<file path="src/rtl/watch_time_gen_pkg.sv">
`default_nettype none
// ------------------------------------------------------------------
// watch_time_gen_pkg : adjust-select codes and default field geometry
// rev 1.0
// ------------------------------------------------------------------
package watch_time_gen_pkg;

  typedef enum logic [1:0] {
    ADJ_SEC  = 2'd0,
    ADJ_MIN  = 2'd1,
    ADJ_HOUR = 2'd2,
    ADJ_NONE = 2'd3
  } adj_sel_e;

  localparam int DEF_HOUR_W = 5;
  localparam int DEF_MIN_W  = 6;
  localparam int DEF_SEC_W  = 6;
  localparam int DEF_N_HOUR = 24;
  localparam int DEF_N_MIN  = 60;
  localparam int DEF_N_SEC  = 60;

endpackage
`default_nettype wire

</file>
<file path="src/rtl/watch_time_gen_if.sv">
`default_nettype none
// ------------------------------------------------------------------
// watch_time_gen_if : control strobes and time/display outputs
// rev 1.0
// ------------------------------------------------------------------
interface watch_time_gen_if
  import watch_time_gen_pkg::*;
#(
  parameter int HOUR_W = DEF_HOUR_W,
  parameter int MIN_W  = DEF_MIN_W,
  parameter int SEC_W  = DEF_SEC_W
);

  logic                            en_1hz;
  logic                            run;
  logic                            dir;
  logic                            mode12;
  logic                            set_watch;
  logic [HOUR_W+MIN_W+SEC_W-1:0]   bin_watch;
  logic                            adj_en;
  adj_sel_e                        adj_sel;
  logic                            adj_up;

  logic [HOUR_W-1:0]               hour;
  logic [MIN_W-1:0]                min;
  logic [SEC_W-1:0]                sec;
  logic [HOUR_W-1:0]               hour_disp;
  logic                            ampm;
  logic                            en_min;
  logic                            en_hour;
  logic                            en_day;

  modport master (
    output en_1hz, run, dir, mode12, set_watch, bin_watch, adj_en, adj_sel, adj_up,
    input  hour, min, sec, hour_disp, ampm, en_min, en_hour, en_day
  );

  modport slave (
    input  en_1hz, run, dir, mode12, set_watch, bin_watch, adj_en, adj_sel, adj_up,
    output hour, min, sec, hour_disp, ampm, en_min, en_hour, en_day
  );

endinterface
`default_nettype wire

</file>
<file path="src/rtl/watch_time_gen_wrap_counter.sv">
`default_nettype none
// ------------------------------------------------------------------
// watch_time_gen_wrap_counter : modulo-N up/down counter with wrap flag
// rev 1.0
// ------------------------------------------------------------------
module watch_time_gen_wrap_counter #(
  parameter int W = 6,
  parameter int N = 60
) (
  input  logic         clk,
  input  logic         rst,
  input  logic         load,
  input  logic [W-1:0] val,
  input  logic         inc,
  input  logic         dec,
  output logic [W-1:0] value,
  output logic         wrap
);

  localparam logic [W-1:0] MAX = W'(N - 1);

  logic [W-1:0] cnt;

  always_ff @(posedge clk or negedge rst) begin
    if (!rst) begin
      cnt <= '0;
    end else if (load) begin
      cnt <= val;
    end else if (inc) begin
      cnt <= (cnt == MAX) ? '0 : cnt + W'(1);
    end else if (dec) begin
      cnt <= (cnt == '0) ? MAX : cnt - W'(1);
    end
  end

  // wrap is qualified by the step direction so it doubles as the carry/borrow out
  assign wrap  = (inc & (cnt == MAX)) | (dec & (cnt == '0));
  assign value = cnt;

endmodule
`default_nettype wire

</file>
<file path="src/rtl/watch_time_gen.sv">
`default_nettype none
// ------------------------------------------------------------------
// watch_time_gen : hour:min:sec timekeeper with adjust, 12 h display, carry pulses
// rev 1.0
// ------------------------------------------------------------------
module watch_time_gen
  import watch_time_gen_pkg::*;
#(
  parameter int HOUR_W = DEF_HOUR_W,
  parameter int MIN_W  = DEF_MIN_W,
  parameter int SEC_W  = DEF_SEC_W,
  parameter int N_HOUR = DEF_N_HOUR,
  parameter int N_MIN  = DEF_N_MIN,
  parameter int N_SEC  = DEF_N_SEC
) (
  input  logic              clk,
  input  logic              rst,
  watch_time_gen_if.slave   bus
);

  logic              load;
  logic              adj_active;
  logic              tick;
  logic              tick_up;
  logic              tick_dn;
  logic              adj_s, adj_m, adj_h;

  logic [SEC_W-1:0]  sec_ld;
  logic [MIN_W-1:0]  min_ld;
  logic [HOUR_W-1:0] hour_ld;
  logic [SEC_W-1:0]  bin_sec;
  logic [MIN_W-1:0]  bin_min;
  logic [HOUR_W-1:0] bin_hour;

  logic [SEC_W-1:0]  sec_v;
  logic [MIN_W-1:0]  min_v;
  logic [HOUR_W-1:0] hour_v;
  logic [HOUR_W-1:0] hour_disp_v;
  logic              sec_wrap, min_wrap, hour_wrap;
  logic              sec_carry, min_carry, hour_carry;
  logic              en_min_q, en_hour_q, en_day_q;

  assign load       = bus.set_watch;
  assign adj_active = bus.adj_en & ~bus.set_watch;
  assign tick       = bus.run & bus.en_1hz & ~bus.set_watch & ~bus.adj_en;
  assign tick_up    = tick & ~bus.dir;
  assign tick_dn    = tick & bus.dir;

  assign adj_s = adj_active & (bus.adj_sel == ADJ_SEC);
  assign adj_m = adj_active & (bus.adj_sel == ADJ_MIN);
  assign adj_h = adj_active & (bus.adj_sel == ADJ_HOUR);

  assign bin_sec  = bus.bin_watch[SEC_W-1:0];
  assign bin_min  = bus.bin_watch[SEC_W +: MIN_W];
  assign bin_hour = bus.bin_watch[SEC_W+MIN_W +: HOUR_W];

  // out-of-range load fields collapse to zero rather than parking the counter off-modulus
  assign sec_ld  = (32'(bin_sec)  >= 32'(N_SEC))  ? '0 : bin_sec;
  assign min_ld  = (32'(bin_min)  >= 32'(N_MIN))  ? '0 : bin_min;
  assign hour_ld = (32'(bin_hour) >= 32'(N_HOUR)) ? '0 : bin_hour;

  // carries only ripple from a real tick; adjust steps stay within their own field
  assign sec_carry  = tick & sec_wrap;
  assign min_carry  = sec_carry & min_wrap;
  assign hour_carry = min_carry & hour_wrap;

  watch_time_gen_wrap_counter #(.W(SEC_W), .N(N_SEC)) u_sec (
    .clk   (clk),
    .rst   (rst),
    .load  (load),
    .val   (sec_ld),
    .inc   (tick_up | (adj_s & bus.adj_up)),
    .dec   (tick_dn | (adj_s & ~bus.adj_up)),
    .value (sec_v),
    .wrap  (sec_wrap)
  );

  watch_time_gen_wrap_counter #(.W(MIN_W), .N(N_MIN)) u_min (
    .clk   (clk),
    .rst   (rst),
    .load  (load),
    .val   (min_ld),
    .inc   ((tick_up & sec_wrap) | (adj_m & bus.adj_up)),
    .dec   ((tick_dn & sec_wrap) | (adj_m & ~bus.adj_up)),
    .value (min_v),
    .wrap  (min_wrap)
  );

  watch_time_gen_wrap_counter #(.W(HOUR_W), .N(N_HOUR)) u_hour (
    .clk   (clk),
    .rst   (rst),
    .load  (load),
    .val   (hour_ld),
    .inc   ((tick_up & sec_wrap & min_wrap) | (adj_h & bus.adj_up)),
    .dec   ((tick_dn & sec_wrap & min_wrap) | (adj_h & ~bus.adj_up)),
    .value (hour_v),
    .wrap  (hour_wrap)
  );

  always_ff @(posedge clk or negedge rst) begin
    if (!rst) begin
      en_min_q  <= 1'b0;
      en_hour_q <= 1'b0;
      en_day_q  <= 1'b0;
    end else begin
      en_min_q  <= sec_carry;
      en_hour_q <= min_carry;
      en_day_q  <= hour_carry;
    end
  end

  generate
    if (N_HOUR == 24) begin : g_disp12
      always_comb begin
        hour_disp_v = hour_v;
        if (bus.mode12) begin
          if (hour_v == '0) begin
            hour_disp_v = HOUR_W'(12);
          end else if (hour_v > HOUR_W'(12)) begin
            hour_disp_v = hour_v - HOUR_W'(12);
          end
        end
      end
    end else begin : g_disp_raw
      assign hour_disp_v = hour_v;
    end
  endgenerate

  assign bus.hour      = hour_v;
  assign bus.min       = min_v;
  assign bus.sec       = sec_v;
  assign bus.hour_disp = hour_disp_v;
  assign bus.ampm      = (32'(hour_v) >= 32'(N_HOUR / 2));
  assign bus.en_min    = en_min_q;
  assign bus.en_hour   = en_hour_q;
  assign bus.en_day    = en_day_q;

endmodule
`default_nettype wire

</file>
<file path="src/flat_wrapper.sv">
// flat-port wrapper written by rule: the top's interface ports become plain ports
module watch_time_gen_flat import watch_time_gen_pkg::*;
#(
  parameter int HOUR_W = DEF_HOUR_W,
  parameter int MIN_W  = DEF_MIN_W,
  parameter int SEC_W  = DEF_SEC_W,
  parameter int N_HOUR = DEF_N_HOUR,
  parameter int N_MIN  = DEF_N_MIN,
  parameter int N_SEC  = DEF_N_SEC
)
  (clk, rst, bus_en_1hz, bus_run, bus_dir, bus_mode12, bus_set_watch, bus_bin_watch, bus_adj_en, bus_adj_sel, bus_adj_up, bus_hour, bus_min, bus_sec, bus_hour_disp, bus_ampm, bus_en_min, bus_en_hour, bus_en_day);
  watch_time_gen_if #(.HOUR_W(HOUR_W), .MIN_W(MIN_W), .SEC_W(SEC_W)) bus_i ();
  input  logic clk;
  input  logic rst;
  input wire logic [$bits(bus_i.en_1hz)-1:0] bus_en_1hz;
  input wire logic [$bits(bus_i.run)-1:0] bus_run;
  input wire logic [$bits(bus_i.dir)-1:0] bus_dir;
  input wire logic [$bits(bus_i.mode12)-1:0] bus_mode12;
  input wire logic [$bits(bus_i.set_watch)-1:0] bus_set_watch;
  input wire logic [$bits(bus_i.bin_watch)-1:0] bus_bin_watch;
  input wire logic [$bits(bus_i.adj_en)-1:0] bus_adj_en;
  input wire logic [$bits(bus_i.adj_sel)-1:0] bus_adj_sel;
  input wire logic [$bits(bus_i.adj_up)-1:0] bus_adj_up;
  output wire logic [$bits(bus_i.hour)-1:0] bus_hour;
  output wire logic [$bits(bus_i.min)-1:0] bus_min;
  output wire logic [$bits(bus_i.sec)-1:0] bus_sec;
  output wire logic [$bits(bus_i.hour_disp)-1:0] bus_hour_disp;
  output wire logic [$bits(bus_i.ampm)-1:0] bus_ampm;
  output wire logic [$bits(bus_i.en_min)-1:0] bus_en_min;
  output wire logic [$bits(bus_i.en_hour)-1:0] bus_en_hour;
  output wire logic [$bits(bus_i.en_day)-1:0] bus_en_day;
  assign bus_i.en_1hz = bus_en_1hz;
  assign bus_i.run = bus_run;
  assign bus_i.dir = bus_dir;
  assign bus_i.mode12 = bus_mode12;
  assign bus_i.set_watch = bus_set_watch;
  assign bus_i.bin_watch = bus_bin_watch;
  assign bus_i.adj_en = bus_adj_en;
  assign bus_i.adj_sel = bus_adj_sel;
  assign bus_i.adj_up = bus_adj_up;
  assign bus_hour = bus_i.hour;
  assign bus_min = bus_i.min;
  assign bus_sec = bus_i.sec;
  assign bus_hour_disp = bus_i.hour_disp;
  assign bus_ampm = bus_i.ampm;
  assign bus_en_min = bus_i.en_min;
  assign bus_en_hour = bus_i.en_hour;
  assign bus_en_day = bus_i.en_day;
  watch_time_gen #(.HOUR_W(HOUR_W), .MIN_W(MIN_W), .SEC_W(SEC_W), .N_HOUR(N_HOUR), .N_MIN(N_MIN), .N_SEC(N_SEC)) u_core (.clk(clk), .rst(rst), .bus(bus_i));
endmodule
</file>
<file path="config.mk">
export PLATFORM = asap7
export DESIGN_NAME = watch_time_gen_flat
export DESIGN_NICKNAME = d
export VERILOG_FILES = /design/src/rtl/watch_time_gen_pkg.sv /design/src/rtl/watch_time_gen_if.sv /design/src/rtl/watch_time_gen_wrap_counter.sv /design/src/rtl/watch_time_gen.sv /design/src/flat_wrapper.sv
export SDC_FILE = /design/constraint.sdc
export NUM_CORES = 1
export LEC_CHECK = 0
export BUFFER_PORTS_ARGS = -buffer_cell BUFx4_ASAP7_75t_R
export CAP_MARGIN = 15
export CORE_ASPECT_RATIO = 1.5
export CORE_UTILIZATION = 40
export CORNER = WC
export DETAILED_ROUTE_END_ITERATION = 10
export MAX_ROUTING_LAYER = M5
export PLACE_DENSITY_LB_ADDON = 0.12
export REMOVE_ABC_BUFFERS = 1
export SETUP_SLACK_MARGIN = 20.0
export SLEW_MARGIN = 0
export SYNTH_ARGS = -nofsm -noshare
export SYNTH_HDL_FRONTEND = slang
export SYNTH_SLANG_ARGS = --single-unit
</file>
<file path="constraint.sdc">
# times in ps, capacitances in fF
create_clock -name clk -period 1084 [get_ports clk]
set_input_delay 271 -clock clk [delete_from_list [all_inputs] [get_ports clk]]
set_output_delay 271 -clock clk [all_outputs]
set_load 1 [all_outputs]
</file>
==> results of run 1 <==
## worst paths after layout
check | slack (ps) | cells after the start | endpoint
max | 354 | 5 | bus_hour_disp[2]
min | 105 | 1 | u_core.u_min.value[3]$_DFFE_PN0P_
max reg2reg | 453 | 7 | u_core.u_hour.value[3]$_DFFE_PN0P_
min reg2reg | 105 | 1 | u_core.u_min.value[3]$_DFFE_PN0P_
max in group asynchronous | 852 | 1 | u_core.u_min.value[3]$_DFFE_PN0P_
min in group asynchronous | 201 | 1 | u_core.u_hour.value[0]$_DFFE_PN0P_
## synth_stat cells (2+ instances only)
cell         count  area (µm²)
OR3x1           14        1.22
AO32x1           6       0.700
DFFASRHQNx1     20        7.58
OA21x2          12        1.22
OR4x1           10        1.02
NOR2x1          10       0.875
OR2x2            7       0.612
AO221x1         11        1.60
OR5x1            7       0.816
AOI21x1          8       0.933
AOI22x1          7        1.02
OAI21x1          7       0.816
AND4x1           9       0.919
BUFx3            4       0.350
AO22x1           4       0.525
AO21x1          19        1.66
XNOR2x2          4       0.642
AOI211x1         3       0.525
BUFx2           16        1.17
INVx1           35        1.53
AND5x1           2       0.233
NAND2x1         14        1.22
OA211x2          5       0.583
BUFx6f           2       0.292
AND2x2           8       0.700
AND3x1          17        1.49
## per-layer routing
| metal | global-route usage | part of all wire | vias up |
|---|---|---|---|
| M1 | - | - | 1072 |
| M2 | 0.172 | 0.36 | 1522 |
| M3 | 0.169 | 0.53 | 157 |
| M4 | 0.00821 | 0.080 | 30 |
| M5 | 0.0217 | 0.033 | 0 |
| M6 | - | 0 | 0 |
| M7 | - | 0 | - |
## area by class of cell
| cell class | instances | share of cell area |
|---|---|---|
| tie | 20 | 0.0228 |
| timing repair buffer | 53 | 0.141 |
| inverter | 36 | 0.0415 |
| sequential | 20 | 0.198 |
| multi-input combinational | 189 | 0.527 |
| clock buffer | 4 | 0.0103 |
| tap | 78 | 0.0594 |
## state kept, by name (all words and copies together), names as in the netlist
register and count:
u_core.u_hour.value 5, u_core.bus.en_hour 1, u_core.u_min.value 6, u_core.bus.en_day 1, u_core.bus.en_min 1, u_core.u_sec.value 6
## critical path, delay by kind of cell
kind                   cells  cell delay (ps)
AOI/OAI and AO/OA          3              102
buffers and inverters      2               85
## per-stage QoR
step	hold slack [ps]	setup WS (ps)
floorplan	97.9	387
global placement	108	292
detailed placement	107	287
CTS	106	354
global route	110	348
finish	105	354
## cells by family (layout without fill, tap and decap cells)
group | count (synthesis) | after routing
AND/OR/NAND/NOR | 98 | 98
buffers and inverters | 58 | 93
other | 1 | 20
AO/OA/AOI/OAI | 86 | 86
flip-flops | 20 | 20
XOR/XNOR | 5 | 5
## report_power, final
| part | leakage [nW] | total, mW | internal, mW | switching, mW |
|---|---|---|---|---|
| registers | 47.9 | 0.0243 | 0.0172 | 0.00708 |
| clock network | 6.13 | 0.00994 | 0.00466 | 0.00527 |
| logic | 321 | 0.0352 | 0.0199 | 0.0151 |
| total | 375 | 0.0695 | 0.0417 | 0.0274 |
==> metrics, run 1 <==
Iteration-0 DRC Markers 68; library cells used by synthesis 33; Placed Instances 396; register area share after synthesis 0.243; max-cap violations 0; Inserted Clock Buffers 3; Clock Pin Slew Worst Setup and Hold Paths 55 ps; Power Density 1810 nW/µm²; commonest non-fill, non-tap cell in the layout BUFx4; Worst VDD drop 0.474 mV; # setup viols final 0; Final Total Pwr 69.5 µW; GPL Wtd Cong 0.546; Max stage delay on crit path 47 ps; Worst Setup SP bus_mode12; area post-placement 37.9 µm²; Vias 2781; # nets final 351; Routed WL 752 µm; DR WL M4 60 µm; Fillers 451; Cell Chain, Critical Path BUFx4 -> AO21x1 -> AO221x1 -> AOI22x1 -> BUFx4; HP Class flip-flop to flip-flop; minimum clock period 730 ps; Initial Utilization 0.413; Post-DRT Antenna Nets 0; RSZ-0062 raised after global routing no; first drt pass iteration count 4; worst relative slew slack 0.379; multi-input logic area 20.2 µm²; register area 7.58 µm²; Die Footprint 118 µm²; r2r startpoint u_core.u_sec.value[0]$_DFFE_PN0P_; wire length per cell 1.88 µm; status complete, no violations; synth-to-layout area growth 22.7%; Synthesis Warnings 1; H-tree depth 1; CTS tree done; first-pass GRT wire length 1.20 mm; Final Hold Vio Count 0; FMAX 1370 MHz; Synth Instances 268; cell area after synthesis 31.2 µm²; wire length on M2 271 µm; share of cells above drive strength 1 0.298; post_cts resized 0; Async SR Flop Fraction 1.00; root buffer cell BUFx2; Post-CTS Setup Bufs 0; fin util 0.507; DR DRC count 0; period utilisation layout 0.673; crit start category primary input; Slew @ Worst Pin 199 ps; # port buffers 53; pin count of the biggest net entering global routing 26; Simple-Gate Fraction of Synth Area 0.292; largest family of logic cells by synthesized area compound AO/OA/AOI/OAI gates; XOR/XNOR Fraction of Synth Area 0.0262; hold wc startpoint u_core.u_min.value[3]$_DFFE_PN0P_; crit end category output pin; adder-cell share of the synthesized area 0; syn_area_per_cell 0.116 µm²; vias per cell 6.95; WL M3 395 µm; cts hold-fix bufs 0; CP arrival 459 ps; Slew Limit Fails 0; placed wire-length estimate 589 µm; I/O pins 54; most frequent CP cell BUFx4; Die W 9.21 µm; number of global-route vias before repair 2518; num rows 39; core area 75.6 µm²; CP Max Fanout 6; Crit Path Class primary input to output pin; final setup TNS 0 ps; fin cells 400; leakage 375 nW; Die Y-Extent 12.8 µm; complex-gate fraction of the synthesized area 0.329; Clock Path Buffers 2; # diodes 0; most frequent cells in the layout BUFx4 (53), INVx1 (35), DFFASRHQNx1 (20), TIEHIx1 (20), AO21x1 (19); worst skew pair latency 68 ps; WP data required 813 ps; # clock sinks 20; #FFs+latches synth 20; skew final 6.58 ps; GRT Resource Usage Total 0.101; grt ovf 0; Main synth FF type DFFASRHQNx1; Critical-path top delay cell AO221x1; Final Instance Area 38.3 µm²
Note: power is estimated with default switching activity, not from simulation.
==> inputs of run 2 (changes only) <==
- clock period: 1084 -> 730 ps (I/O delays scaled with it)
==> run 2 against run 1 <==
Compared with the run above:
- via count increased by 0.76%
- die area unchanged
- clock power increased by 9.7%
- wire length decreased by 1.3%
- combinational power increased by 53%
- highest routed layer unchanged
- clock-buffer cell count decreased by 1
- sequential cell count unchanged
- non-clock buffer count increased by 3
==> metrics, run 2 (synthesis gave the netlist of run 1 again) <==
R2R setup slack 136 ps (was 453 ps); post_cts resized 0 (unchanged); Final Total Pwr 99.7 µW (was 69.5 µW); Iteration-0 DRC Markers 78 (was 68); HP Class flip-flop to flip-flop (unchanged); vias per cell 6.97 (was 6.95); multi-input logic area 20.2 µm² (unchanged); # clock sinks 20 (unchanged); Routed WL 742 µm (was 752 µm); commonest non-fill, non-tap cell in the layout BUFx4 (unchanged); Die Y-Extent 12.8 µm (unchanged); grt ovf 0 (unchanged); synth-to-layout area growth 22.9% (was 22.7%); wire length per cell 1.85 µm (was 1.88 µm); Power Density 2600 nW/µm² (was 1810 nW/µm²); # port buffers 53 (unchanged); Post-DRT Antenna Nets 0 (unchanged); Switching Fraction 0.408 (was 0.395); clock power share 0.109 (was 0.143); worst relative slew slack 0.508 (was 0.379); # setup viols final 0 (unchanged); Post-Place Worst Slack 67.6 ps (was 287 ps); final setup TNS 0 ps (unchanged); WL M3 409 µm (was 395 µm); DR WL M4 45 µm (was 60 µm); # diodes 0 (unchanged); Initial Utilization 0.413 (unchanged); status complete, no violations (unchanged); Post-CTS Setup Bufs 0 (unchanged); Worst VDD drop 0.740 mV (was 0.474 mV); GPL Wtd Cong 0.553 (was 0.546); Clock Pin Slew Worst Setup and Hold Paths 52 ps (was 55 ps); Gate power share 0.539 (was 0.507); sequential power share 0.352 (was 0.350); WHS 98.9 ps (was 105 ps); root buffer cell BUFx2 (unchanged); Vias 2802 (was 2781); Slew @ Worst Pin 158 ps (was 199 ps); Die W 9.21 µm (unchanged); # nets final 354 (was 351); max-cap violations 0 (unchanged); FF-to-FF End u_core.u_hour.value[3]$_DFFE_PN0P_ (unchanged); CTS tree done (unchanged); Clock Path Buffers 2 (unchanged); Cell Chain, Critical Path INVx1 -> AO21x1 -> AO221x1 -> AOI22x1 -> BUFx4 (was BUFx4 -> AO21x1 -> AO221x1 -> AOI22x1 -> BUFx4); Largest delay share family, worst path flip-flops (was compound AO/OA/AOI/OAI gates); wire length on M2 261 µm (was 271 µm); placed wire-length estimate 592 µm (was 589 µm); WP data required 548 ps (was 813 ps); r2r worst-path depth 7 (unchanged); I/O pins 54 (unchanged); number of global-route vias before repair 2646 (was 2518); Slew Limit Fails 0 (unchanged); crit start category flip-flop (was primary input); RSZ-0062 raised after global routing no (unchanged); GRT Resource Usage Total 0.100 (was 0.101); NetSw 40.7 µW (was 27.4 µW); period utilisation layout 0.840; skew final 6.26 ps (was 6.58 ps); share of cells above drive strength 1 0.302 (was 0.298); Final Hold Vio Count 0 (unchanged); worst setup slack after layout 117 ps (was 354 ps); WHS Path Cells 1 (unchanged); CP Max Fanout 8 (was 6); r2r startpoint u_core.u_sec.value[1]$_DFFE_PN0P_ (was u_core.u_sec.value[0]$_DFFE_PN0P_); hold endpoint u_core.u_sec.value[3]$_DFFE_PN0P_ (was u_core.u_min.value[3]$_DFFE_PN0P_); Buf/Inv on CP 2 (unchanged); minimum clock period 613 ps; DR DRC count 0 (unchanged); H-tree depth 1 (unchanged); most frequent cells in the layout BUFx4 (53), INVx1 (35), DFFASRHQNx1 (20), TIEHIx1 (20), AO21x1 (19) (unchanged); worst skew pair latency 69 ps (was 68 ps); first-pass GRT wire length 1.20 mm (about the same); Crit Path Class flip-flop to output pin (was primary input to output pin); hold wc startpoint u_core.u_sec.value[3]$_DFFE_PN0P_ (was u_core.u_min.value[3]$_DFFE_PN0P_); cts hold-fix bufs 0 (unchanged); first drt pass iteration count 4 (unchanged); crit end category output pin (unchanged); FMAX 1630 MHz; Die Footprint 118 µm² (unchanged); CP arrival 431 ps (was 459 ps); register area 7.58 µm² (unchanged); Inserted Clock Buffers 3 (unchanged); Max stage delay on crit path 138 ps (was 47 ps); core area 75.6 µm² (unchanged); Int Power 58.7 µW (was 41.7 µW); leakage 375 nW (about the same); pin count of the biggest net entering global routing 26 (unchanged); Critical-path top delay cell DFFASRHQNx1 (was AO221x1); num rows 39 (unchanged); Fillers 451 (unchanged)
[run 2: power by group through the flow]
stage               combinational (mW)  sequential [mW]  clock (mW)
floorplan                       0.0346           0.0346           0
global placement                0.0537           0.0358           0
detailed placement              0.0538           0.0357           0
CTS                             0.0539           0.0350      0.0109
global route                    0.0566           0.0356      0.0119
finish                          0.0537           0.0351      0.0109
[run 2: per-layer routing]
metal | global-route usage | part of all wire | up-vias
M5 | 0.0238 | 0.035 | 0
M3 | 0.176 | 0.55 | 146
M7 | - | 0 | -
M4 | 0.0116 | 0.061 | 34
M1 | - | - | 1077
M6 | - | 0 | 0
M2 | 0.156 | 0.35 | 1545
[run 2: worst max-delay path by stage]
stage | start | cells past startpoint | slack [ps] | endpoint
after floorplan | bus_dir | 7 | 121 | u_core.u_hour.value[3]$_DFFE_PN0P_
final | u_core.u_hour.value[3]$_DFFE_PN0P_ | 5 | 117 | bus_hour_disp[2]
after detailed placement | bus_dir | 8 | 68 | u_core.u_hour.value[3]$_DFFE_PN0P_
after global placement | bus_dir | 8 | 72 | u_core.u_hour.value[3]$_DFFE_PN0P_
after CTS | u_core.u_hour.value[3]$_DFFE_PN0P_ | 5 | 118 | bus_hour_disp[2]
after global routing | u_core.u_hour.value[3]$_DFFE_PN0P_ | 5 | 100 | bus_hour_disp[2]
[run 2: area by class of cell]
cell class / instances / share of cell area
sequential: 20 / 0.198
timing repair buffer: 56 / 0.147
tap: 78 / 0.0593
multi-input combinational: 189 / 0.526
tie: 20 / 0.0228
clock buffer: 3 / 0.00570
inverter: 36 / 0.0414
[run 2: through the flow]
step                area (µm²)  cells  utilization
global route              38.4    402        0.507
detailed placement        38.1    399        0.504
CTS                       38.4    402        0.507
floorplan                 30.2    265            -
global placement          38.1    399        0.504
finish                    38.4    402        0.507
==> inputs of run 3 (changes only) <==
- clock period: 730 -> 590 ps (I/O delays scaled with it)
==> run 3 against run 2 <==
Compared with the run above:
- sequential cell count stayed put
- worst hold slack got worse by 21 ps
- design area is 5.0% higher
- critical path depth rose by 3
- highest routed layer unchanged
- critical endpoint is now u_core.u_min.value[4]$_DFFE_PN0P_
==> metrics, run 3 (synthesis gave the netlist of run 1 again) <==
status complete, no violations (unchanged); grt ovf 0 (unchanged); commonest non-fill, non-tap cell in the layout BUFx4 (unchanged); area post-placement 39.9 µm² (was 38.1 µm²); crit start category flip-flop (unchanged); I/O pins 54 (unchanged); core area 75.6 µm² (unchanged); Critical-path top delay cell DFFASRHQNx1 (unchanged); HP Class primary input to asynchronous set/reset pin (was flip-flop to flip-flop); NetSw 51.6 µW (was 40.7 µW); synth-to-layout area growth 29.0% (was 22.9%); # nets final 377 (was 354); worst skew pair latency 69 ps (about the same); Slew @ Worst Pin 134 ps (was 158 ps); fin cells 426 (was 402); WL M3 415 µm (was 409 µm); Post-DRT Antenna Nets 0 (unchanged); max-cap violations 0 (unchanged); r2r startpoint u_core.u_sec.value[1]$_DFFE_PN0P_ (unchanged); Placed Instances 422 (was 399); Crit path depth 8 (was 5); r2r worst-path depth 8 (was 7); Clock Pin Slew Worst Setup and Hold Paths 53 ps (was 52 ps); Post-CTS Setup Bufs 0 (unchanged); # setup viols final 0 (unchanged); # port buffers 53 (unchanged); Crit Path Class flip-flop to flip-flop (was flip-flop to output pin); period utilisation layout 0.921; CP arrival 584 ps (was 431 ps); wire length per cell 1.78 µm (was 1.85 µm); H-tree depth 1 (unchanged); Routed WL 757 µm (was 742 µm); CTS tree done (unchanged); Gate power share 0.581 (was 0.539); Switching Fraction 0.391 (was 0.408); worst relative slew slack 0.583 (was 0.508); first drt pass iteration count 4 (unchanged); # clock sinks 20 (unchanged); minimum clock period 544 ps; cts hold-fix bufs 0 (unchanged); leakage 407 nW (was 375 nW); DR WL M4 56 µm (was 45 µm); Buf/Inv on CP 2 (unchanged); pin count of the biggest net entering global routing 21 (was 26); share of cells above drive strength 1 0.351 (was 0.302); DR DRC count 0 (unchanged); sequential power share 0.282 (was 0.352); Iteration-0 DRC Markers 53 (was 78); Initial Utilization 0.413 (unchanged); # diodes 0 (unchanged); first-pass GRT wire length 1.26 mm (was 1.20 mm); Final Hold Vio Count 0 (unchanged); Max stage delay on crit path 106 ps (was 138 ps); GPL Wtd Cong 0.558 (was 0.553); Largest delay share family, worst path simple AND/OR/NAND/NOR gates (was flip-flops); root buffer cell BUFx2 (unchanged); Worst Setup SP u_core.u_sec.value[1]$_DFFE_PN0P_ (was u_core.u_hour.value[3]$_DFFE_PN0P_); GRT Resource Usage Total 0.104 (was 0.100); Final Instance Area 40.3 µm² (was 38.4 µm²); skew final 6.47 ps (was 6.26 ps); Die Y-Extent 12.8 µm (unchanged); crit end category flip-flop (was output pin); vias per cell 6.74 (was 6.97); most frequent cells in the layout BUFx4 (53), INVx1 (35), BUFx2 (27), DFFASRHQNx1 (20), TIEHIx1 (20) (was BUFx4 (53), INVx1 (35), DFFASRHQNx1 (20), TIEHIx1 (20), AO21x1 (19)); Die W 9.21 µm (unchanged); placed wire-length estimate 617 µm (was 592 µm); Inserted Clock Buffers 3 (unchanged); Die Footprint 118 µm² (unchanged); Cell Chain, Critical Path BUFx2 -> OR3x1 -> OR4x1 -> OAI22x1 -> OA21x2 -> NOR2x1 -> BUFx3 -> AOI22x1 (was INVx1 -> AO21x1 -> AO221x1 -> AOI22x1 -> BUFx4); num rows 39 (unchanged); post_cts resized 0 (unchanged); FMAX 1840 MHz; Clock Path Buffers 2 (unchanged); Post-Place Worst Slack -15.6 ps (was 67.6 ps); RSZ-0062 raised after global routing no (unchanged); Slew Limit Fails 0 (unchanged); max layer used M5 (unchanged); Power Density 3280 nW/µm² (was 2600 nW/µm²); wire length on M2 264 µm (was 261 µm); WP data required 630 ps (was 548 ps); Final Total Pwr 132 µW (was 99.7 µW); CP Max Fanout 9 (was 8); worst setup slack after layout 46.5 ps (was 117 ps); Worst VDD drop 0.920 mV (was 0.740 mV); Vias 2871 (was 2802); number of global-route vias before repair 2659 (was 2646); clock power share 0.137 (was 0.109); Int Power 79.9 µW (was 58.7 µW)
==> run 3: cell types whose count changed in the layout (fill, tap and decap cells not counted), sizes merged <==
| cell | delta |
|---|---|
| BUF | +24 |
==> run 3: metrics by stage <==
step | utilization | TNS, ps | hold WS [ps]
after floorplan | - | 0 | 97.9
after global placement | 0.527 | -7.39 | 117
after detailed placement | 0.527 | -15.6 | 118
after CTS | 0.532 | 0 | 76.7
after global routing | 0.532 | 0 | 74.0
final | 0.532 | 0 | 78.4
==> run 3: power by group through the flow <==
stage               Clock [mW]  Combinational, mW  Sequential (mW)
floorplan                    0             0.0427           0.0428
global placement             0             0.0766           0.0379
detailed placement           0             0.0764           0.0379
CTS                     0.0188             0.0766           0.0371
global route            0.0198             0.0806           0.0377
finish                  0.0181             0.0766           0.0371
==> run 3: layout make-up <==
type | instances | area, µm²
clock buffer | 4 | 0.394
fill | 430 | 35.4
inverter | 36 | 1.59
multi-input combinational | 189 | 20.2
sequential | 20 | 7.58
tap | 78 | 2.27
tie | 20 | 0.875
timing repair buffer | 79 | 7.36
==> run 3: final timing paths <==
kind | endpoint | slack [ps]
min | u_core.u_hour.value[1]$_DFFE_PN0P_ | 78
max reg2reg | u_core.u_min.value[4]$_DFFE_PN0P_ | 46
min in group clk | u_core.u_min.value[2]$_DFFE_PN0P_ | 117
min reg2reg | u_core.u_min.value[3]$_DFFE_PN0P_ | 118
max in group asynchronous | u_core.u_min.value[1]$_DFFE_PN0P_ | 483
max | u_core.u_min.value[4]$_DFFE_PN0P_ | 46
==> run 3: per-layer routing <==
metal,GRT usage,vias to the layer above
M1,-,1124
M2,0.169,1557
M3,0.179,158
M4,0.0144,32
M5,0.0196,0
M6,-,0
M7,-,-
